Note: the PDK is modified. The flow below ran on IHP SG13G2 with a modified .lib file, in which the cells' delays, pin capacitances and power were randomly rescaled. The results are therefore not those of the original IHP SG13G2. The other PDK files (.lef, .gds, wire RC) are unchanged.

## src/rtl/ram_1rw_arbiter_if.sv

```systemverilog
// Bundle of both requester ports plus the shared 1RW RAM lines for ram_1rw_arbiter.
// The arbiter connects through the slave modport, requesters and the RAM through master.
interface ram_1rw_arbiter_if #(
    parameter int DW = 16,
    parameter int AW = 10
);
    logic          p0_req;
    logic          p0_write;
    logic [AW-1:0] p0_addr;
    logic [DW-1:0] p0_wdata;
    logic          p0_gnt;
    logic          p0_rvalid;
    logic [DW-1:0] p0_rdata;

    logic          p1_req;
    logic          p1_write;
    logic [AW-1:0] p1_addr;
    logic [DW-1:0] p1_wdata;
    logic          p1_gnt;
    logic          p1_rvalid;
    logic [DW-1:0] p1_rdata;

    logic [AW-1:0] ram_addr;
    logic          ram_write;
    logic [DW-1:0] ram_wdata;
    logic [DW-1:0] ram_rdata;

    modport slave (
        input  p0_req, p0_write, p0_addr, p0_wdata,
        output p0_gnt, p0_rvalid, p0_rdata,
        input  p1_req, p1_write, p1_addr, p1_wdata,
        output p1_gnt, p1_rvalid, p1_rdata,
        output ram_addr, ram_write, ram_wdata,
        input  ram_rdata
    );

    modport master (
        output p0_req, p0_write, p0_addr, p0_wdata,
        input  p0_gnt, p0_rvalid, p0_rdata,
        output p1_req, p1_write, p1_addr, p1_wdata,
        input  p1_gnt, p1_rvalid, p1_rdata,
        input  ram_addr, ram_write, ram_wdata,
        output ram_rdata
    );
endinterface

```

## src/rtl/ram_1rw_arbiter.sv

```systemverilog
// Two-port arbiter in front of a single-port RAM (CPU data port 0, video fetch port 1).
// Optional macro RAM_ARB_ROUND_ROBIN_EN selects round-robin; default is fixed priority with starvation guard.
module ram_1rw_arbiter #(
    parameter int DW           = 16,
    parameter int AW           = 10,
    parameter int STARVE_LIMIT = 4
) (
    input  logic             clk,
    input  logic             rst,
    ram_1rw_arbiter_if.slave bus
);
    logic          gnt0;
    logic          gnt1;
    logic          p1_first;
    logic [AW-1:0] addr_s;
    logic [DW-1:0] wdata_s;
    logic          write_s;
    logic          p0_rvalid_q, p0_rvalid_d;
    logic          p1_rvalid_q, p1_rvalid_d;

`ifdef RAM_ARB_ROUND_ROBIN_EN
    // last_q = 1 means port 1 was granted most recently, so port 0 wins the next contention
    logic last_q, last_d;

    assign p1_first = ~last_q;

    // Pointer follows every grant
    always_comb begin
        last_d = last_q;
        if (gnt1) begin
            last_d = 1'b1;
        end else if (gnt0) begin
            last_d = 1'b0;
        end else begin
            last_d = last_q;
        end
    end

    // Last-grant pointer register
    always_ff @(posedge clk) begin
        if (rst) begin
            last_q <= 1'b1;
        end else begin
            last_q <= last_d;
        end
    end
`else
    localparam int            CW    = $clog2(STARVE_LIMIT + 1);
    localparam logic [CW-1:0] LIMIT = CW'(STARVE_LIMIT);

    logic [CW-1:0] starve_cnt_q, starve_cnt_d;

    assign p1_first = (starve_cnt_q == LIMIT);

    // Count consecutive denied cycles of port 1, saturating at the limit
    always_comb begin
        starve_cnt_d = starve_cnt_q;
        if (!bus.p1_req || gnt1) begin
            starve_cnt_d = {CW{1'b0}};
        end else if (starve_cnt_q != LIMIT) begin
            starve_cnt_d = starve_cnt_q + CW'(1);
        end else begin
            starve_cnt_d = starve_cnt_q;
        end
    end

    // Starvation counter register
    always_ff @(posedge clk) begin
        if (rst) begin
            starve_cnt_q <= {CW{1'b0}};
        end else begin
            starve_cnt_q <= starve_cnt_d;
        end
    end
`endif

    // Grant decision: lone requests pass straight through, contention resolved by p1_first
    always_comb begin
        gnt0 = 1'b0;
        gnt1 = 1'b0;
        if (bus.p0_req && bus.p1_req) begin
            if (p1_first) begin
                gnt1 = 1'b1;
            end else begin
                gnt0 = 1'b1;
            end
        end else begin
            gnt0 = bus.p0_req;
            gnt1 = bus.p1_req;
        end
    end

    // RAM mux; idle cycles park on port 0's lines with write disabled
    always_comb begin
        addr_s  = bus.p0_addr;
        wdata_s = bus.p0_wdata;
        write_s = 1'b0;
        if (gnt1) begin
            addr_s  = bus.p1_addr;
            wdata_s = bus.p1_wdata;
            write_s = bus.p1_write;
        end else if (gnt0) begin
            write_s = bus.p0_write;
        end else begin
            write_s = 1'b0;
        end
    end

    // Granted reads return one cycle later, aligned with the RAM's registered output
    always_comb begin
        p0_rvalid_d = gnt0 & ~bus.p0_write;
        p1_rvalid_d = gnt1 & ~bus.p1_write;
    end

    // Read-valid strobes; reset also drops a read granted in the reset cycle
    always_ff @(posedge clk) begin
        if (rst) begin
            p0_rvalid_q <= 1'b0;
            p1_rvalid_q <= 1'b0;
        end else begin
            p0_rvalid_q <= p0_rvalid_d;
            p1_rvalid_q <= p1_rvalid_d;
        end
    end

    assign bus.p0_gnt    = gnt0;
    assign bus.p1_gnt    = gnt1;
    assign bus.p0_rvalid = p0_rvalid_q;
    assign bus.p1_rvalid = p1_rvalid_q;
    assign bus.p0_rdata  = bus.ram_rdata;
    assign bus.p1_rdata  = bus.ram_rdata;
    assign bus.ram_addr  = addr_s;
    assign bus.ram_wdata = wdata_s;
    assign bus.ram_write = write_s;
endmodule

```

## src/flat_wrapper.sv

```systemverilog
// flat-port wrapper written by rule: the top's interface ports become plain ports
module ram_1rw_arbiter_flat 
#(
    parameter int DW           = 16,
    parameter int AW           = 10,
    parameter int STARVE_LIMIT = 4
)
  (clk, rst, bus_p0_req, bus_p0_write, bus_p0_addr, bus_p0_wdata, bus_p0_gnt, bus_p0_rvalid, bus_p0_rdata, bus_p1_req, bus_p1_write, bus_p1_addr, bus_p1_wdata, bus_p1_gnt, bus_p1_rvalid, bus_p1_rdata, bus_ram_addr, bus_ram_write, bus_ram_wdata, bus_ram_rdata);
  ram_1rw_arbiter_if #(.DW(DW), .AW(AW)) bus_i ();
  input  logic clk;
  input  logic rst;
  input wire logic [$bits(bus_i.p0_req)-1:0] bus_p0_req;
  input wire logic [$bits(bus_i.p0_write)-1:0] bus_p0_write;
  input wire logic [$bits(bus_i.p0_addr)-1:0] bus_p0_addr;
  input wire logic [$bits(bus_i.p0_wdata)-1:0] bus_p0_wdata;
  output wire logic [$bits(bus_i.p0_gnt)-1:0] bus_p0_gnt;
  output wire logic [$bits(bus_i.p0_rvalid)-1:0] bus_p0_rvalid;
  output wire logic [$bits(bus_i.p0_rdata)-1:0] bus_p0_rdata;
  input wire logic [$bits(bus_i.p1_req)-1:0] bus_p1_req;
  input wire logic [$bits(bus_i.p1_write)-1:0] bus_p1_write;
  input wire logic [$bits(bus_i.p1_addr)-1:0] bus_p1_addr;
  input wire logic [$bits(bus_i.p1_wdata)-1:0] bus_p1_wdata;
  output wire logic [$bits(bus_i.p1_gnt)-1:0] bus_p1_gnt;
  output wire logic [$bits(bus_i.p1_rvalid)-1:0] bus_p1_rvalid;
  output wire logic [$bits(bus_i.p1_rdata)-1:0] bus_p1_rdata;
  output wire logic [$bits(bus_i.ram_addr)-1:0] bus_ram_addr;
  output wire logic [$bits(bus_i.ram_write)-1:0] bus_ram_write;
  output wire logic [$bits(bus_i.ram_wdata)-1:0] bus_ram_wdata;
  input wire logic [$bits(bus_i.ram_rdata)-1:0] bus_ram_rdata;
  assign bus_i.p0_req = bus_p0_req;
  assign bus_i.p0_write = bus_p0_write;
  assign bus_i.p0_addr = bus_p0_addr;
  assign bus_i.p0_wdata = bus_p0_wdata;
  assign bus_p0_gnt = bus_i.p0_gnt;
  assign bus_p0_rvalid = bus_i.p0_rvalid;
  assign bus_p0_rdata = bus_i.p0_rdata;
  assign bus_i.p1_req = bus_p1_req;
  assign bus_i.p1_write = bus_p1_write;
  assign bus_i.p1_addr = bus_p1_addr;
  assign bus_i.p1_wdata = bus_p1_wdata;
  assign bus_p1_gnt = bus_i.p1_gnt;
  assign bus_p1_rvalid = bus_i.p1_rvalid;
  assign bus_p1_rdata = bus_i.p1_rdata;
  assign bus_ram_addr = bus_i.ram_addr;
  assign bus_ram_write = bus_i.ram_write;
  assign bus_ram_wdata = bus_i.ram_wdata;
  assign bus_i.ram_rdata = bus_ram_rdata;
  ram_1rw_arbiter #(.DW(DW), .AW(AW), .STARVE_LIMIT(STARVE_LIMIT)) u_core (.clk(clk), .rst(rst), .bus(bus_i));
endmodule
```

## config.mk

```make
export PLATFORM = ihp-sg13g2
export DESIGN_NAME = ram_1rw_arbiter_flat
export DESIGN_NICKNAME = d
export VERILOG_FILES = /design/src/rtl/ram_1rw_arbiter_if.sv /design/src/rtl/ram_1rw_arbiter.sv /design/src/flat_wrapper.sv
export SDC_FILE = /design/constraint.sdc
export NUM_CORES = 1
export LEC_CHECK = 0
export BUFFER_PORTS_ARGS = -buffer_cell sg13g2_buf_4
export CORE_AREA = 20 20 84 87
export CTS_CLUSTER_SIZE = 6
export DETAILED_ROUTE_END_ITERATION = 8
export DIE_AREA = 0 0 104 107
export GPL_ROUTABILITY_DRIVEN = 0
export HOLD_SLACK_MARGIN = 0.02
export LIB_FILES = /design/modified/sg13g2_stdcell_typ_1p20V_25C.lib
export PLACE_DENSITY = 0.85
export SYNTH_ARGS = -nofsm -noshare
export SYNTH_HDL_FRONTEND = slang
export SYNTH_SLANG_ARGS = --single-unit
```

## constraint.sdc

```tcl
create_clock -name clk -period 1.79 [get_ports clk]
set_clock_uncertainty 0.15 [all_clocks]
set_input_delay 0.0895 -clock clk [delete_from_list [all_inputs] [get_ports clk]]
set_output_delay 0.0895 -clock clk [all_outputs]
set_load 0.03 [all_outputs]
```

## ihp-sg13g2_excerpts/config.mk

```make
# Some lines of ihp-sg13g2/config.mk
# The design's config.mk overrides what is set with ?=.
export DONT_USE_CELLS += \
sg13g2_lgcp_1 \
sg13g2_sighold \
sg13g2_slgcp_1 \
sg13g2_dfrbp_2
export IO_PLACER_V ?= Metal2
export IO_PLACER_H ?= Metal3
export MIN_ROUTING_LAYER    ?= Metal2
export MAX_ROUTING_LAYER    ?= Metal5
```

## ihp-sg13g2_excerpts/tech.lef

```lef
# Some lines of ihp-sg13g2/lef/sg13g2_tech.lef
LAYER Metal1
  TYPE ROUTING ;
  DIRECTION HORIZONTAL ;
  PITCH 0.42 ;
  WIDTH 0.16 ;
END Metal1
LAYER Metal2
  TYPE ROUTING ;
  DIRECTION VERTICAL ;
  PITCH 0.48 ;
  WIDTH 0.20 ;
END Metal2
LAYER Metal3
  TYPE ROUTING ;
  DIRECTION HORIZONTAL ;
  PITCH 0.42 ;
  WIDTH 0.20 ;
END Metal3
LAYER Metal4
  TYPE ROUTING ;
  DIRECTION VERTICAL ;
  PITCH 0.48 ;
  WIDTH 0.20 ;
END Metal4
LAYER Metal5
  TYPE ROUTING ;
  DIRECTION HORIZONTAL ;
  PITCH 0.42 ;
  WIDTH 0.20 ;
END Metal5
# Some lines of ihp-sg13g2/lef/sg13g2_stdcell.lef
SITE CoreSite
  CLASS CORE ;
  SIZE 0.48 BY 3.78 ;
END CoreSite
```

## ihp-sg13g2_excerpts/setRC.tcl

```tcl
# Some lines of ihp-sg13g2/setRC.tcl
# kohm/um and pF/um, for estimates until the routed wires are extracted.
set_layer_rc -layer Metal2 -resistance 2.53519E-03 -capacitance 1.69121E-04
set_layer_rc -layer Metal3 -resistance 1.54329E-03 -capacitance 1.82832E-04
set_layer_rc -layer Metal4 -resistance 6.31424E-04 -capacitance 1.66454E-04
set_layer_rc -layer Metal5 -resistance 6.84051E-04 -capacitance 8.57431E-05
set_wire_rc -signal -resistance 2.07259E-03 -capacitance 1.73072E-04
set_wire_rc -clock -resistance 2.48603E-03 -capacitance 1.44812E-04
```

## ihp-sg13g2_excerpts/modified/cells.lib

```liberty
/* modified .lib: these are not the original PDK's values */
/* Excerpt of the modified library that the flow read. It holds, for a selection of cell families,
   the type with the most instances after synthesis of the first run. It also covers part of the
   worst setup path after synthesis of the first run. Some of that path's arcs have their delay
   table, with only the index points near the path's slews and loads. Of an arc's conditions, only
   those that set its delay on the path are kept. Further tables are examples, with their first few
   index points only. Other cells, attributes and tables are omitted. */
/* /design/modified/sg13g2_stdcell_typ_1p20V_25C.lib (modified) */
library (sg13g2_stdcell_typ_1p20V_25C) {
  delay_model : table_lookup;
  capacitive_load_unit (1,pf);
  leakage_power_unit : "1pW";
  time_unit : "1ns";
  voltage_unit : "1V";
  input_threshold_pct_fall : 50;
  input_threshold_pct_rise : 50;
  nom_voltage : 1.2;
  output_threshold_pct_fall : 50;
  output_threshold_pct_rise : 50;
  slew_lower_threshold_pct_fall : 20;
  slew_lower_threshold_pct_rise : 20;
  slew_upper_threshold_pct_fall : 80;
  slew_upper_threshold_pct_rise : 80;
  power_lut_template (POWER_7x7ds1) {
    variable_1 : input_transition_time;
    variable_2 : total_output_net_capacitance;
  }
  lu_table_template (TIMING_DELAY_7x7ds1) {
    variable_1 : input_net_transition;
    variable_2 : total_output_net_capacitance;
  }
  power_lut_template (passive_POWER_7x1ds1) {
    variable_1 : input_transition_time;
  }
  cell (sg13g2_a21oi_1) {
    area : 9.072;
    cell_leakage_power : 46.9356;
    pin (Y) {
      direction : "output";
      function : "!((A1*A2)+B1)";
      max_capacitance : 0.3;
      timing () {
        related_pin : "A1";
        timing_sense : negative_unate;
        timing_type : combinational;
        cell_rise (TIMING_DELAY_7x7ds1) {
          index_1 ("0.0186, 0.0966");
          index_2 ("0.001, 0.0234, 0.039");
          values ( \
            "0.0370591, 0.141175, 0.212301", \
            "0.0573918, 0.166818, 0.238279" \
          );
        }
      }
    }
    pin (A1) {
      direction : "input";
      capacitance : 0.0029235;
    }
    pin (A2) {
      direction : "input";
      capacitance : 0.00295801;
    }
    pin (B1) {
      direction : "input";
      capacitance : 0.00279194;
    }
  }
  cell (sg13g2_buf_1) {
    area : 7.2576;
    cell_leakage_power : 88.2536;
    pin (X) {
      direction : "output";
      function : "A";
      max_capacitance : 0.3;
      internal_power () {
        related_pin : "A";
        rise_power (POWER_7x7ds1) {
          index_1 ("0.0186, 0.0966");
          index_2 ("0.001, 0.0234, 0.039");
          values ( \
            "0.00565728, 0.00606318, 0.00605275", \
            "0.00538862, 0.00572132, 0.00579735" \
          );
        }
      }
    }
    pin (A) {
      direction : "input";
      capacitance : 0.00235393;
    }
  }
  cell (sg13g2_buf_8) {
    area : 23.5872;
    pin (X) {
      direction : "output";
      function : "A";
      max_capacitance : 2.4;
      timing () {
        related_pin : "A";
        timing_sense : positive_unate;
        timing_type : combinational;
        cell_rise (TIMING_DELAY_7x7ds1) {
          index_1 ("0.0966, 0.174, 0.3294");
          index_2 ("0.001, 0.1872");
          values ( \
            "0.0702589, 0.125771", \
            "0.088707, 0.145692", \
            "0.115383, 0.175715" \
          );
        }
      }
    }
    pin (A) {
      direction : "input";
      capacitance : 0.00890841;
    }
  }
  cell (sg13g2_dfrbpq_1) {
    area : 48.9888;
    cell_leakage_power : 265.468;
    pin (Q) {
      direction : "output";
      function : "IQ";
      max_capacitance : 0.3;
      timing () {
        related_pin : "CLK";
        timing_sense : non_unate;
        timing_type : rising_edge;
        cell_fall (TIMING_DELAY_7x7ds1) {
          index_1 ("0.0186, 0.0966");
          index_2 ("0.001, 0.0234, 0.039");
          values ( \
            "0.146571, 0.198662, 0.231544", \
            "0.182299, 0.23451, 0.267523" \
          );
        }
      }
    }
    pin (CLK) {
      direction : "input";
      capacitance : 0.00351749;
      internal_power () {
        rise_power (passive_POWER_7x1ds1) {
          index_1 ("0.0186, 0.0966");
          values ( \
            "0.00905838, 0.00874161" \
          );
        }
      }
    }
    pin (D) {
      direction : "input";
      capacitance : 0.00180292;
    }
    pin (RESET_B) {
      direction : "input";
      capacitance : 0.00646006;
    }
    ff (IQ,IQN) {
      clear : "RESET_B'";
      clocked_on : "CLK";
      next_state : "D";
    }
  }
  cell (sg13g2_inv_1) {
    area : 5.4432;
    cell_leakage_power : 49.7725;
    pin (Y) {
      direction : "output";
      function : "!(A)";
      max_capacitance : 0.3;
      timing () {
        related_pin : "A";
        timing_sense : negative_unate;
        timing_type : combinational;
        cell_rise (TIMING_DELAY_7x7ds1) {
          index_1 ("0.0186, 0.0966, 0.174");
          index_2 ("0.001, 0.0234, 0.039");
          values ( \
            "0.0146009, 0.0602768, 0.0909773", \
            "0.0282817, 0.0904391, 0.122363", \
            "0.0351161, 0.114331, 0.149978" \
          );
        }
      }
    }
    pin (A) {
      direction : "input";
      capacitance : 0.00355564;
    }
  }
  cell (sg13g2_mux2_1) {
    area : 18.144;
    cell_leakage_power : 174.901;
    pin (X) {
      direction : "output";
      function : "(!S*A0)+(S*A1)";
      max_capacitance : 0.3;
      timing () {
        related_pin : "S";
        timing_sense : negative_unate;
        timing_type : combinational;
        when : "(A0 * !A1)";
        cell_fall (TIMING_DELAY_7x7ds1) {
          index_1 ("0.0186, 0.0966");
          index_2 ("0.0234, 0.039");
          values ( \
            "0.204684, 0.240811", \
            "0.237997, 0.274246" \
          );
        }
      }
      internal_power () {
        related_pin : "S";
        rise_power (POWER_7x7ds1) {
          index_1 ("0.0186, 0.0966, 0.174");
          index_2 ("0.001, 0.0234, 0.039");
          values ( \
            "0.00490146, 0.00510698, 0.00512183", \
            "0.00485213, 0.00504723, 0.00507877", \
            "0.00483528, 0.00499215, 0.00502542" \
          );
        }
      }
    }
    pin (A0) {
      direction : "input";
      capacitance : 0.00386496;
    }
    pin (A1) {
      direction : "input";
      capacitance : 0.00400961;
    }
    pin (S) {
      direction : "input";
      capacitance : 0.00701993;
    }
  }
  cell (sg13g2_nand2b_2) {
    area : 14.5152;
    cell_leakage_power : 83.172;
    pin (Y) {
      direction : "output";
      function : "!(!A_N*B)";
      max_capacitance : 0.6;
      timing () {
        related_pin : "A_N";
        timing_sense : positive_unate;
        timing_type : combinational;
        cell_fall (TIMING_DELAY_7x7ds1) {
          index_1 ("0.0186, 0.0966, 0.174");
          index_2 ("0.001, 0.0468, 0.078");
          values ( \
            "0.0943192, 0.210821, 0.285571", \
            "0.137073, 0.253827, 0.328673", \
            "0.166364, 0.284554, 0.359427" \
          );
        }
      }
    }
    pin (A_N) {
      direction : "input";
      capacitance : 0.00197971;
    }
    pin (B) {
      direction : "input";
      capacitance : 0.00505409;
    }
  }
  cell (sg13g2_nor2_1) {
    area : 7.2576;
    cell_leakage_power : 35.6571;
    pin (Y) {
      direction : "output";
      function : "!(A+B)";
      max_capacitance : 0.3;
      timing () {
        related_pin : "A";
        timing_sense : negative_unate;
        timing_type : combinational;
        cell_rise (TIMING_DELAY_7x7ds1) {
          index_1 ("0.0186, 0.0966");
          index_2 ("0.001, 0.0234");
          values ( \
            "0.0398505, 0.164271", \
            "0.0623301, 0.193838" \
          );
        }
      }
    }
    pin (A) {
      direction : "input";
      capacitance : 0.00377044;
    }
    pin (B) {
      direction : "input";
      capacitance : 0.00361963;
    }
  }
  cell (sg13g2_o21ai_1) {
    area : 9.072;
    cell_leakage_power : 103.845;
    pin (Y) {
      direction : "output";
      function : "!((A1+A2)*B1)";
      max_capacitance : 0.3;
      timing () {
        related_pin : "A1";
        timing_sense : negative_unate;
        timing_type : combinational;
        cell_rise (TIMING_DELAY_7x7ds1) {
          index_1 ("0.0186, 0.0966, 0.174");
          index_2 ("0.001, 0.0234");
          values ( \
            "0.0588205, 0.196792", \
            "0.0839065, 0.225308", \
            "0.100218, 0.249713" \
          );
        }
      }
    }
    pin (A1) {
      direction : "input";
      capacitance : 0.00357384;
    }
    pin (A2) {
      direction : "input";
      capacitance : 0.00354104;
    }
    pin (B1) {
      direction : "input";
      capacitance : 0.00340221;
    }
  }
  cell (sg13g2_or2_1) {
    area : 9.072;
    cell_leakage_power : 63.1923;
    pin (X) {
      direction : "output";
      function : "(A+B)";
      max_capacitance : 0.3;
      timing () {
        related_pin : "A";
        timing_sense : positive_unate;
        timing_type : combinational;
        cell_rise (TIMING_DELAY_7x7ds1) {
          index_1 ("0.0186, 0.0966");
          index_2 ("0.001, 0.0234, 0.039");
          values ( \
            "0.062567, 0.135799, 0.184009", \
            "0.103819, 0.177631, 0.225901" \
          );
        }
      }
    }
    pin (A) {
      direction : "input";
      capacitance : 0.00340687;
    }
    pin (B) {
      direction : "input";
      capacitance : 0.00317003;
    }
  }
  cell (sg13g2_tiehi) {
    area : 7.2576;
    cell_leakage_power : 44.7109;
    pin (L_HI) {
      direction : "output";
      function : "1";
    }
  }
  cell (sg13g2_xnor2_1) {
    area : 14.5152;
    cell_leakage_power : 85.6975;
    pin (Y) {
      direction : "output";
      function : "!(A^B)";
      max_capacitance : 0.3;
      timing () {
        related_pin : "A";
        timing_sense : non_unate;
        timing_type : combinational;
        cell_rise (TIMING_DELAY_7x7ds1) {
          index_1 ("0.0186, 0.0966");
          index_2 ("0.001, 0.0234");
          values ( \
            "0.0489565, 0.167773", \
            "0.073744, 0.196725" \
          );
        }
      }
    }
    pin (A) {
      direction : "input";
      capacitance : 0.00787051;
    }
    pin (B) {
      direction : "input";
      capacitance : 0.00712363;
    }
  }
}
```

The following results are with the modified .lib, not the original.
# Use of the excerpt's cells after synthesis of the first run
# synth_cells_by_type
lib_cell	count	area_um2
buf_1	32	232.2
mux2_1	18	326.6
dfrbpq_1	5	244.9
o21ai_1	4	36.3
inv_1	4	21.8
nand2b_2	2	29.0
xnor2_1	2	29.0
a21oi_1	2	18.1
nor2_1	2	14.5
buf_8	1	23.6
or2_1	1	9.1
tiehi	1	7.3
other types (7)	16	308.4
all cells	90	1300.9

# Slew, load and delay along the worst setup path after synthesis of the first run
# OpenSTA, ideal clock, no wires.
# synth_path_start
path_kind	register -> output
launch_clk_at_ns	0.0000
# synth_arcs
lib_cell	arc	edges	input_transition_ns	load_cap_pF	arc_delay_ns
dfrbpq_1	CLK -> Q	rise -> fall	0.0000	0.0198	0.1818
nand2b_2	A_N -> Y	fall -> fall	0.0650	0.0129	0.1501
o21ai_1	A1 -> Y	fall -> rise	0.0657	0.0091	0.1243
buf_8	A -> X	rise -> rise	0.1118	0.0926	0.1014
buf_16	A -> X	rise -> rise	0.0461	0.0895	0.0652
mux2_1	S -> X	rise -> fall	0.0278	0.0300	0.2239
# synth_capture
arrival_ns	0.8466
required_ns	1.5505
path_slack_ns	0.7039

The following results are with the modified .lib, not the original.
==> results.sh, run 1 <==
export IMPL_status="finished, final reports clean"
export IMPL_clk_latency_ns=0.11
export IMPL_drtAntennaViolNets=0
export IMPL_yosysWarningCount=1
export IMPL_drtIter0Drc=25
export IMPL_core_area_sq_mm=0.00410
export IMPL_htreeDepth=1
export IMPL_antenna_cells=0
export IMPL_drc_errors=0
export IMPL_cts_sinks=5
export IMPL_grt_use_total_pct=6.29
export IMPL_hold_depth=0
export IMPL_taps=0
export IMPL_total_power_uw=428
export IMPL_synthFlopType="dfrbpq_1"
export IMPL_io_pins=137
export IMPL_timing_rr_end="u_core.bus.p1_rvalid$_SDFF_PP0_"
export IMPL_worst_slew_pin_slew_ns=0.214
export IMPL_floorplan_initialDensity_pct=31.7
export IMPL_synth_seq_cells=5
export IMPL_cts_tree="built"
export IMPL_synth_top_area_share_pct=25.1
export IMPL_finalNetCount=234
export IMPL_die_w_microns=104
export IMPL_totalWireLength_microns=4970
export IMPL_finalHoldViolations=0
export IMPL_vdd_ir_drop_max_v=0.00170
export IMPL_synth_area_leaders="mux2_1 25%, dfrbpq_1 19%, buf_1 18%, mux2_2 12%, buf_16 7.0%"
export IMPL_clockRootBuffer="buf_2"
export IMPL_crit_required_ns=1.55
export IMPL_syn_inst=90
export IMPL_antenna_found_initial=0
export IMPL_r2r_setup_slack_ns=0.62
export IMPL_hold_end="bus_p0_rdata[3]"
export IMPL_grt_ovfl_total=0
export IMPL_yosysTopAreaCell="mux2_1"
export IMPL_setup_violations=0
export IMPL_worstHoldStart="bus_ram_rdata[3]"
export IMPL_die_h_microns=107
export IMPL_power_density_mw_per_mm2=179
export IMPL_hpwl_microns=4570
export IMPL_numCtsBuffers=3
export IMPL_rsz0062_at_grt="no"
export IMPL_grt_max_degree=9
export IMPL_wl_metal4_microns=12
export IMPL_avgSynthCellArea_sq_um=14.5
export IMPL_wire_per_inst_microns=31.3
export IMPL_drt_pass1_iter_count=4
export IMPL_drive_gt1_share_pct=63.5
export IMPL_slew_violations=0
export IMPL_rr_worst_depth=5
export IMPL_portBuffers=88
export IMPL_fill_cells=219
export IMPL_routedLengthmetal2_microns=2600
export IMPL_crit_type="register to output pin"
export IMPL_cap_viol_max_count=0
export IMPL_rows=17
export IMPL_vias_per_cell=4.84
export IMPL_fin_crit_ns=1.43
export IMPL_cts_max_path_buffers=2
export IMPL_crit_fanout=8
export IMPL_route_metal3_wl_microns=2360
export IMPL_p_leak_nw=103
export IMPL_yosys_top_cells_count="32 x buf_1, 18 x mux2_1, 8 x mux2_2"
export IMPL_max_freq_ghz=0.699
export IMPL_hold_path_class="input port to output pin"
export IMPL_drv_fanout=0
export IMPL_fin_setup_tns_ns=0
export IMPL_start_kind="register"
export IMPL_multi_input_comb_area_sq_um=680
export IMPL_end_kind="output pin"
export IMPL_finalCritPeriodShare_pct=79.9
export IMPL_vias=769
export IMPL_syn_to_final_growth_pct=83.5
export IMPL_synth_distinct_cells=19
export IMPL_clk_pin_slew_ns=0.03
export IMPL_synth_most_common_cell="buf_1"
export IMPL_reg2reg_from="u_core.starve_cnt_q[1]$_SDFFE_PP0P_"
export IMPL_grt_pass1_wl_microns=7190
export IMPL_die_area_sq_mm=0.0111
export IMPL_synth_area_sq_mm=0.00130
export IMPL_grt_pass1_vias=895
export IMPL_worstPathArrival_ns=1.19
export IMPL_relSlewSlack_pct=91.5
export IMPL_seq_area_sq_um=245
export IMPL_seq_area_frac_synth_pct=18.8
## worst max path at each step
stage                                              from                end  slack [ns]  cells past startpoint
floorplan           u_core.starve_cnt_q[1]$_SDFFE_PP0P_  bus_ram_wdata[10]        0.70                      5
global placement    u_core.starve_cnt_q[1]$_SDFFE_PP0P_    bus_ram_addr[4]        0.53                      5
global route        u_core.starve_cnt_q[1]$_SDFFE_PP0P_    bus_ram_addr[2]        0.24                      5
finish              u_core.starve_cnt_q[1]$_SDFFE_PP0P_  bus_ram_wdata[15]        0.36                      5
CTS                 u_core.starve_cnt_q[1]$_SDFFE_PP0P_  bus_ram_wdata[14]        0.35                      5
detailed placement  u_core.starve_cnt_q[1]$_SDFFE_PP0P_    bus_ram_addr[8]        0.47                      5
## per-stage QoR
step | hold slack (ns) | cell area [sq um] | std cells | setup WS [ns] | utilization [%]
4_1_cts | 0.0292 | 2390 | 159 | 0.347 | 58.2
3_5_place_dp | 0.0292 | 2290 | 151 | 0.474 | 55.8
5_1_grt | 0.0293 | 2390 | 159 | 0.239 | 58.2
3_3_place_gp | 0.0292 | 2290 | 151 | 0.534 | 55.8
2_1_floorplan | -0.00462 | 1330 | 94 | 0.704 | -
6_report | 0.0290 | 2390 | 159 | 0.360 | 58.2
## power by group
part	internal, mW	total [mW]	switching, mW
Sequential	0.127	0.128	0.00151
Clock	0.0340	0.0666	0.0325
Combinational	0.128	0.233	0.105
Total	0.289	0.428	0.139
## kinds of logic (layout without fill, tap and decap cells)
group	Yosys count	in the layout	synth area share, %
other cells	1	5	0.558
xor+xnor	2	2	2.23
mux	26	26	37.4
simple gates	11	11	8.51
buf+inv	39	104	28.3
compound gates	6	6	4.18
flops	5	5	18.8
## layout by cell type, fill, tap and decap left out
| master | n |
|---|---|
| dfrbpq_1 | 5 |
| inv_1 | 5 |
| dlygate4sd3_1 | 4 |
| nor4_1 | 1 |
| nor2_1 | 2 |
| nand2b_1 | 2 |
| buf_4 | 88 |
| o21ai_1 | 4 |
| xnor2_1 | 2 |
| nand2_1 | 1 |
| tiehi | 5 |
| mux2_2 | 8 |
| mux2_1 | 18 |
| nand2b_2 | 2 |
| or2_1 | 1 |
| buf_2 | 3 |
| nand3b_1 | 1 |
| a21oi_1 | 2 |
| buf_1 | 4 |
| nor3_1 | 1 |
## worst max-delay path, stage by stage (launching register included)
cell and delay, ns:
dfrbpq_1 0.21, nand2b_2 0.16, o21ai_1 0.19, buf_1 0.22, mux2_2 0.23, buf_4 0.07
## final cells by class
cell class | count | area share [%]
multi-input cells | 45 | 28.5
inverters | 4 | 0.912
tie cells | 5 | 1.52
flip-flops and latches | 5 | 10.3
clock buffers | 3 | 1.14
repair buffers | 96 | 57.4
clock inverters | 1 | 0.228
## layer usage
metal | share of wire, % | track usage (%)
Metal5 | 0 | 0
Metal3 | 47 | 10.3
Metal4 | 0.24 | 0.0460
Metal2 | 52 | 15.7
## repair_timing
action,4_1_cts,5_1_grt
hold buffers,4,0
setup buffers,0,0
resized for setup,0,0
hold endpoints to repair,2,0
## state kept, by name, summed over array words and instances (netlist names)
register              flops
u_core.bus.p1_rvalid      1
u_core.bus.p0_rvalid      1
u_core.starve_cnt_q       3
Note: power is estimated with default switching activity, not from simulation.
==> run 2, diff against run 1 <==
--- a/config.mk
+++ b/config.mk
@@ -5,15 +5,16 @@
 export SDC_FILE = /design/constraint.sdc
 export NUM_CORES = 1
 export LEC_CHECK = 0
+export ABC_AREA = 1
 export BUFFER_PORTS_ARGS = -buffer_cell sg13g2_buf_4
-export CORE_AREA = 20 20 84 87
+export CORE_AREA = 20 20 88 98
 export CTS_CLUSTER_SIZE = 6
 export DETAILED_ROUTE_END_ITERATION = 8
-export DIE_AREA = 0 0 104 107
+export DIE_AREA = 0 0 108 118
 export GPL_ROUTABILITY_DRIVEN = 0
 export HOLD_SLACK_MARGIN = 0.02
 export LIB_FILES = /design/modified/sg13g2_stdcell_typ_1p20V_25C.lib
-export PLACE_DENSITY = 0.85
+export PLACE_DENSITY = 0.76
 export SYNTH_ARGS = -nofsm -noshare
 export SYNTH_HDL_FRONTEND = slang
 export SYNTH_SLANG_ARGS = --single-unit
==> constraint.sdc (replaced) <==
create_clock -name clk -period 1.2 [get_ports clk]
set_clock_uncertainty 0.15 [all_clocks]
set_input_delay 0.06 -clock clk [delete_from_list [all_inputs] [get_ports clk]]
set_output_delay 0.06 -clock clk [all_outputs]
set_load 0.03 [all_outputs]
The following results are with the modified .lib, not the original.
==> results.sh, run 2 <==
export IMPL_cp_buffers_inverters=3
export IMPL_p_comb_share_pct=58.3
export IMPL_core_area_sq_mm=0.00486
export IMPL_status="finished, final reports clean"
export IMPL_drtIter0Drc=24
export IMPL_fin_crit_ns=1.11
export IMPL_cp_top_family="buffers and inverters"
export IMPL_vias_per_cell=4.58
export IMPL_max_freq_ghz=0.902
export IMPL_total_power_uw=806
export IMPL_avgSynthCellArea_sq_um=9.84
export IMPL_p_leak_nw=113
export IMPL_rsz0062_at_grt="no"
export IMPL_power_density_mw_per_mm2=275
export IMPL_hpwl_microns=4570
export IMPL_grt_pass1_vias=1197
export IMPL_r2r_setup_slack_ns=0.16
export IMPL_drive_gt1_share_pct=45.5
export IMPL_p_switching_uw=299
export IMPL_cp_slowest_cell="dfrbpq_1"
export IMPL_finalInstanceArea_sq_mm=0.00293
export IMPL_taps=0
export IMPL_post_dp_cell_area_sq_mm=0.00254
export IMPL_drc_errors=0
export IMPL_cts_max_path_buffers=2
export IMPL_antenna_found_initial=0
export IMPL_setup_violations=0
export IMPL_yosys_top_cells_count="43 x a21oi_1, 35 x buf_1, 29 x inv_1"
export IMPL_relSlewSlack_pct=91.7
export IMPL_internal_power_uw=507
export IMPL_synth_area_sq_mm=0.00142
export IMPL_crit_path_frequent_cell="a21oi_1"
export IMPL_drt_pass1_iter_count=4
export IMPL_clkPwrFrac_pct=18.1
export IMPL_crit_required_ns=0.99
export IMPL_start_kind="register"
export IMPL_synthFlopType="dfrbpq_1"
export IMPL_grt_use_total_pct=6.78
export IMPL_cts_sinks=5
export IMPL_drtAntennaViolNets=0
export IMPL_cap_viol_max_count=0
export IMPL_crit_chain="nor2_2, a21oi_2, inv_2, buf_1, a21oi_1, a21oi_1, buf_4"
export IMPL_clockRootBuffer="buf_4"
export IMPL_synth_area_leaders="a21oi_1 28%, buf_1 18%, dfrbpq_1 17%, inv_1 11%, a21oi_2 10%"
export IMPL_cts_tree="built"
export IMPL_crit_fanout=8
export IMPL_layout_commonest_cell="buf_4"
export IMPL_yosysTopAreaCell="a21oi_1"
export IMPL_die_w_microns=108
export IMPL_wire_per_inst_microns=26.5
export IMPL_synth_most_common_cell="a21oi_1"
export IMPL_floorplan_initialDensity_pct=29.2
export IMPL_grt_max_degree=9
export IMPL_grt_ovfl_total=0
export IMPL_seq_area_frac_synth_pct=17.3
export IMPL_finalCritPeriodShare_pct=92.4
export IMPL_grt_pass1_wl_microns=9120
export IMPL_worst_slew_pin_slew_ns=0.209
export IMPL_cts_resized=0
export IMPL_drv_fanout=0
export IMPL_antenna_cells=0
export IMPL_clk_pin_slew_ns=0.02
export IMPL_seqPwrFrac_pct=23.6
export IMPL_syn_inst=144
export IMPL_synth_top_area_share_pct=27.5
export IMPL_fin_setup_tns_ns=0
export IMPL_portBuffers=88
export IMPL_vdd_ir_drop_max_v=0.00202
export IMPL_finalHoldViolations=0
export IMPL_crit_type="register to output pin"
export IMPL_totalWireLength_microns=6220
export IMPL_die_area_sq_mm=0.0127
export IMPL_clk_latency_ns=0.12
export IMPL_largest_reg_flops=3
export IMPL_rows=19
export IMPL_vias=1076
export IMPL_numCtsBuffers=3
export IMPL_yosysWarningCount=1
export IMPL_die_h_microns=118
export IMPL_finalNetCount=310
export IMPL_max_stage_delay_ns=0.18
export IMPL_synth_distinct_cells=18
export IMPL_end_kind="output pin"
export IMPL_largest_register="u_core.starve_cnt_q"
export IMPL_worstPathArrival_ns=0.90
export IMPL_hold_path_class="input port to register"
export IMPL_synth_seq_cells=5
export IMPL_syn_to_final_growth_pct=107
export IMPL_switching_share_pct=37.1
export IMPL_htreeDepth=1
export IMPL_mostFrequentLayoutCells="91 x buf_4, 43 x a21oi_1, 30 x inv_1"
export IMPL_slew_violations=0
export IMPL_io_pins=137
==> run 2: final timing paths <==
kind         depth (start not counted)                           startpoint                                   to
max reg2reg                          5  u_core.starve_cnt_q[0]$_SDFFE_PP0P_      u_core.bus.p0_rvalid$_SDFF_PP0_
min                                  3                                  rst  u_core.starve_cnt_q[2]$_SDFFE_PP0P_
max                                  7  u_core.starve_cnt_q[0]$_SDFFE_PP0P_                     bus_ram_wdata[1]
min reg2reg                          1  u_core.starve_cnt_q[0]$_SDFFE_PP0P_  u_core.starve_cnt_q[0]$_SDFFE_PP0P_
==> run 2: power groups by stage <==
stage / clock (mW) / combinational [mW] / sequential, mW
after floorplan: 0 / 0.225 / 0.194
after global placement: 0 / 0.368 / 0.192
after detailed placement: 0 / 0.371 / 0.192
after CTS: 0.150 / 0.469 / 0.191
after global routing: 0.160 / 0.500 / 0.191
final: 0.146 / 0.470 / 0.191
==> run 2: per-stage QoR <==
stage	hold WS (ns)	utilization (%)	setup WS [ns]	std cells
after floorplan	-0.0341	-	0.272	148
after global placement	-0.0298	52.3	0.239	209
after detailed placement	-0.0298	52.3	0.210	209
after CTS	0.0277	60.0	0.0749	233
after global routing	0.0445	60.3	0.00100	235
final	0.0290	60.3	0.0909	235
==> run 2: worst min-delay path: cells and delay by family <==
kind / cells / cell delay (ns)
buffers and inverters: 1 / 0.05
and+or+nand+nor: 2 / 0.15
==> run 2: layout make-up <==
cell class,instances,area [sq um]
Clock inverter,1,5.44
Sequential cell,5,245
Multi-Input combinational cell,69,680
Inverter,30,165
Fill cell,285,1930
Timing Repair Buffer,122,1750
Clock buffer,3,43.5
Tie cell,5,36.3
==> run 2: cell families after synthesis <==
logic type | after synthesis | share of synthesized area (%)
AOI/OAI and AO/OA | 54 | 38.4
buffers and inverters | 69 | 34.2
and+or+nand+nor | 14 | 8.58
DFF | 5 | 17.3
xor gates and xnor gates | 1 | 1.02
other | 1 | 0.512
==> run 2: metal layers <==
layer	GRT usage, %	routed length [microns]
Metal2	17.4	3460
Metal5	0	0
Metal3	10.6	2760
Metal4	0	6
==> run 2: repair_timing <==
action,4_1_cts,5_1_grt
hold buffers,20,0
setup buffers,0,2
setup endpoints to repair,0,3
hold endpoints to repair,34,0
==> run 3, diff against run 2 <==
--- a/config.mk
+++ b/config.mk
@@ -7,14 +7,15 @@
 export LEC_CHECK = 0
 export ABC_AREA = 1
 export BUFFER_PORTS_ARGS = -buffer_cell sg13g2_buf_4
-export CORE_AREA = 20 20 88 98
+export CORE_AREA = 22 22 87 90
 export CTS_CLUSTER_SIZE = 6
 export DETAILED_ROUTE_END_ITERATION = 8
-export DIE_AREA = 0 0 108 118
+export DIE_AREA = 0 0 109 112
 export GPL_ROUTABILITY_DRIVEN = 0
 export HOLD_SLACK_MARGIN = 0.02
 export LIB_FILES = /design/modified/sg13g2_stdcell_typ_1p20V_25C.lib
-export PLACE_DENSITY = 0.76
+export PLACE_DENSITY = 0.86
+export REMOVE_ABC_BUFFERS = 1
 export SYNTH_ARGS = -nofsm -noshare
 export SYNTH_HDL_FRONTEND = slang
 export SYNTH_SLANG_ARGS = --single-unit
==> constraint.sdc (replaced) <==
create_clock -name clk -period 1.3 [get_ports clk]
set_clock_uncertainty 0.15 [all_clocks]
set_input_delay 0.065 -clock clk [delete_from_list [all_inputs] [get_ports clk]]
set_output_delay 0.065 -clock clk [all_outputs]
set_load 0.03 [all_outputs]
The following results are with the modified .lib, not the original.
==> results.sh, run 3 (synthesis gave the netlist of run 2 again) <==
export IMPL_status="finished, final reports clean"
export IMPL_vdd_ir_drop_max_v=0.00198
export IMPL_p_comb_share_pct=61.6
export IMPL_cap_viol_max_count=0
export IMPL_htreeDepth=1
export IMPL_worstHoldStart="rst"
export IMPL_totalWireLength_microns=6900
export IMPL_taps=0
export IMPL_clockRootBuffer="buf_2"
export IMPL_internal_power_uw=423
export IMPL_r2r_setup_slack_ns=0.22
export IMPL_setup_violations=0
export IMPL_crit_type="register to output pin"
export IMPL_p_leak_nw=82.9
export IMPL_max_freq_ghz=0.848
export IMPL_cts_resized=0
export IMPL_cts_max_path_buffers=2
export IMPL_io_pins=137
export IMPL_floorplan_initialDensity_pct=34.0
export IMPL_crit_required_ns=1.09
export IMPL_rows=17
export IMPL_finalHoldViolations=0
export IMPL_drv_fanout=0
export IMPL_fin_crit_ns=1.18
export IMPL_core_area_sq_mm=0.00416
export IMPL_syn_to_final_growth_pct=102
export IMPL_grt_pass1_vias=1215
export IMPL_grt_ovfl_total=0
export IMPL_numCtsBuffers=3
export IMPL_clk_latency_ns=0.11
export IMPL_drive_gt1_share_pct=44.4
export IMPL_antenna_cells=0
export IMPL_die_w_microns=109
export IMPL_slew_violations=0
export IMPL_die_h_microns=112
export IMPL_layout_commonest_cell="buf_4"
export IMPL_drt_pass1_iter_count=4
export IMPL_power_density_mw_per_mm2=245
export IMPL_start_kind="register"
export IMPL_drc_errors=0
export IMPL_portBuffers=88
export IMPL_vias=1141
export IMPL_rsz0062_at_grt="no"
export IMPL_reg2reg_from="u_core.starve_cnt_q[0]$_SDFFE_PP0P_"
export IMPL_wire_per_inst_microns=29.5
export IMPL_drtIter0Drc=59
export IMPL_switching_share_pct=39.7
export IMPL_hpwl_microns=5170
export IMPL_drtAntennaViolNets=0
export IMPL_worstPathArrival_ns=0.96
export IMPL_crit_path_start="u_core.starve_cnt_q[0]$_SDFFE_PP0P_"
export IMPL_grt_pass1_wl_microns=9990
export IMPL_worst_slew_pin_slew_ns=0.246
export IMPL_clkPwrFrac_pct=13.4
export IMPL_cts_tree="built"
export IMPL_fin_setup_tns_ns=0
export IMPL_finalCritPeriodShare_pct=90.8
export IMPL_relSlewSlack_pct=90.2
export IMPL_mostFrequentLayoutCells="88 x buf_4, 43 x a21oi_1, 30 x inv_1"
export IMPL_grt_max_degree=9
export IMPL_largest_register="u_core.starve_cnt_q"
export IMPL_antenna_found_initial=0
export IMPL_grt_use_total_pct=7.85
export IMPL_clk_pin_slew_ns=0.03
export IMPL_p_switching_uw=279
export IMPL_end_kind="output pin"
export IMPL_die_area_sq_mm=0.0122
export IMPL_hold_path_class="input port to register"
export IMPL_finalNetCount=309
export IMPL_hold_ws_ns=0.0404
export IMPL_crit_fanout=8
export IMPL_seqPwrFrac_pct=25.0
export IMPL_cts_sinks=5
export IMPL_vias_per_cell=4.88
export IMPL_largest_reg_flops=3
[run 3: through the flow]
stage          std cells  setup WS (ns)  total power [mW]  area, sq um  utilization [%]
2_1_floorplan        109         0.0328             0.304         1130                -
3_3_place_gp         209          0.291             0.507         2490             59.8
3_5_place_dp         209          0.251             0.512         2490             59.8
4_1_cts              234          0.122             0.704         2870             68.8
5_1_grt              234         0.0314             0.738         2870             68.8
6_report             234          0.120             0.702         2870             68.8
[run 3: layout make-up]
type | instances | area, sq um
clock buffer | 3 | 27.2
clock inverter | 1 | 5.44
fill | 219 | 1300
inverter | 30 | 165
multi-input combinational | 69 | 680
sequential | 5 | 245
tie | 5 | 36.3
timing repair buffer | 121 | 1710
[run 3: power groups by stage]
stage               clock, mW  sequential [mW]  combinational [mW]
finish                 0.0941            0.176               0.432
global route            0.105            0.176               0.457
CTS                    0.0978            0.175               0.431
detailed placement          0            0.177               0.335
global placement            0            0.177               0.330
floorplan                   0            0.179               0.125
[run 3: timing repair]
item / 4_1_cts / 5_1_grt
endpoints found under the hold margin: 37 / 0
setup buffers: 0 / 0
hold buffers: 21 / 0
[run 3: routing by layer]
metal / part of all wire, % / up-vias / global-route usage (%) / routed length [microns]
Metal1: - / 602 / - / -
Metal2: 53 / 514 / 19.3 / 3680
Metal3: 46 / 23 / 13.0 / 3170
Metal4: 0.75 / 2 / 0 / 52
Metal5: 0.072 / - / 0 / 5
[run 3: path summary, 6_finish.rpt]
path | endpoint | cells past startpoint
max | bus_ram_wdata[15] | 6
max reg2reg | u_core.bus.p0_rvalid$_SDFF_PP0_ | 5
min | u_core.starve_cnt_q[1]$_SDFFE_PP0P_ | 3
min reg2reg | u_core.starve_cnt_q[0]$_SDFFE_PP0P_ | 1
[run 3: worst max-delay path, cell delays in order, from the launching register on]
cell and delay [ns]:
dfrbpq_1 0.19, nor2_2 0.07, a21oi_2 0.10, nor2_2 0.17, buf_1 0.17, a21oi_1 0.08
buf_4 0.07
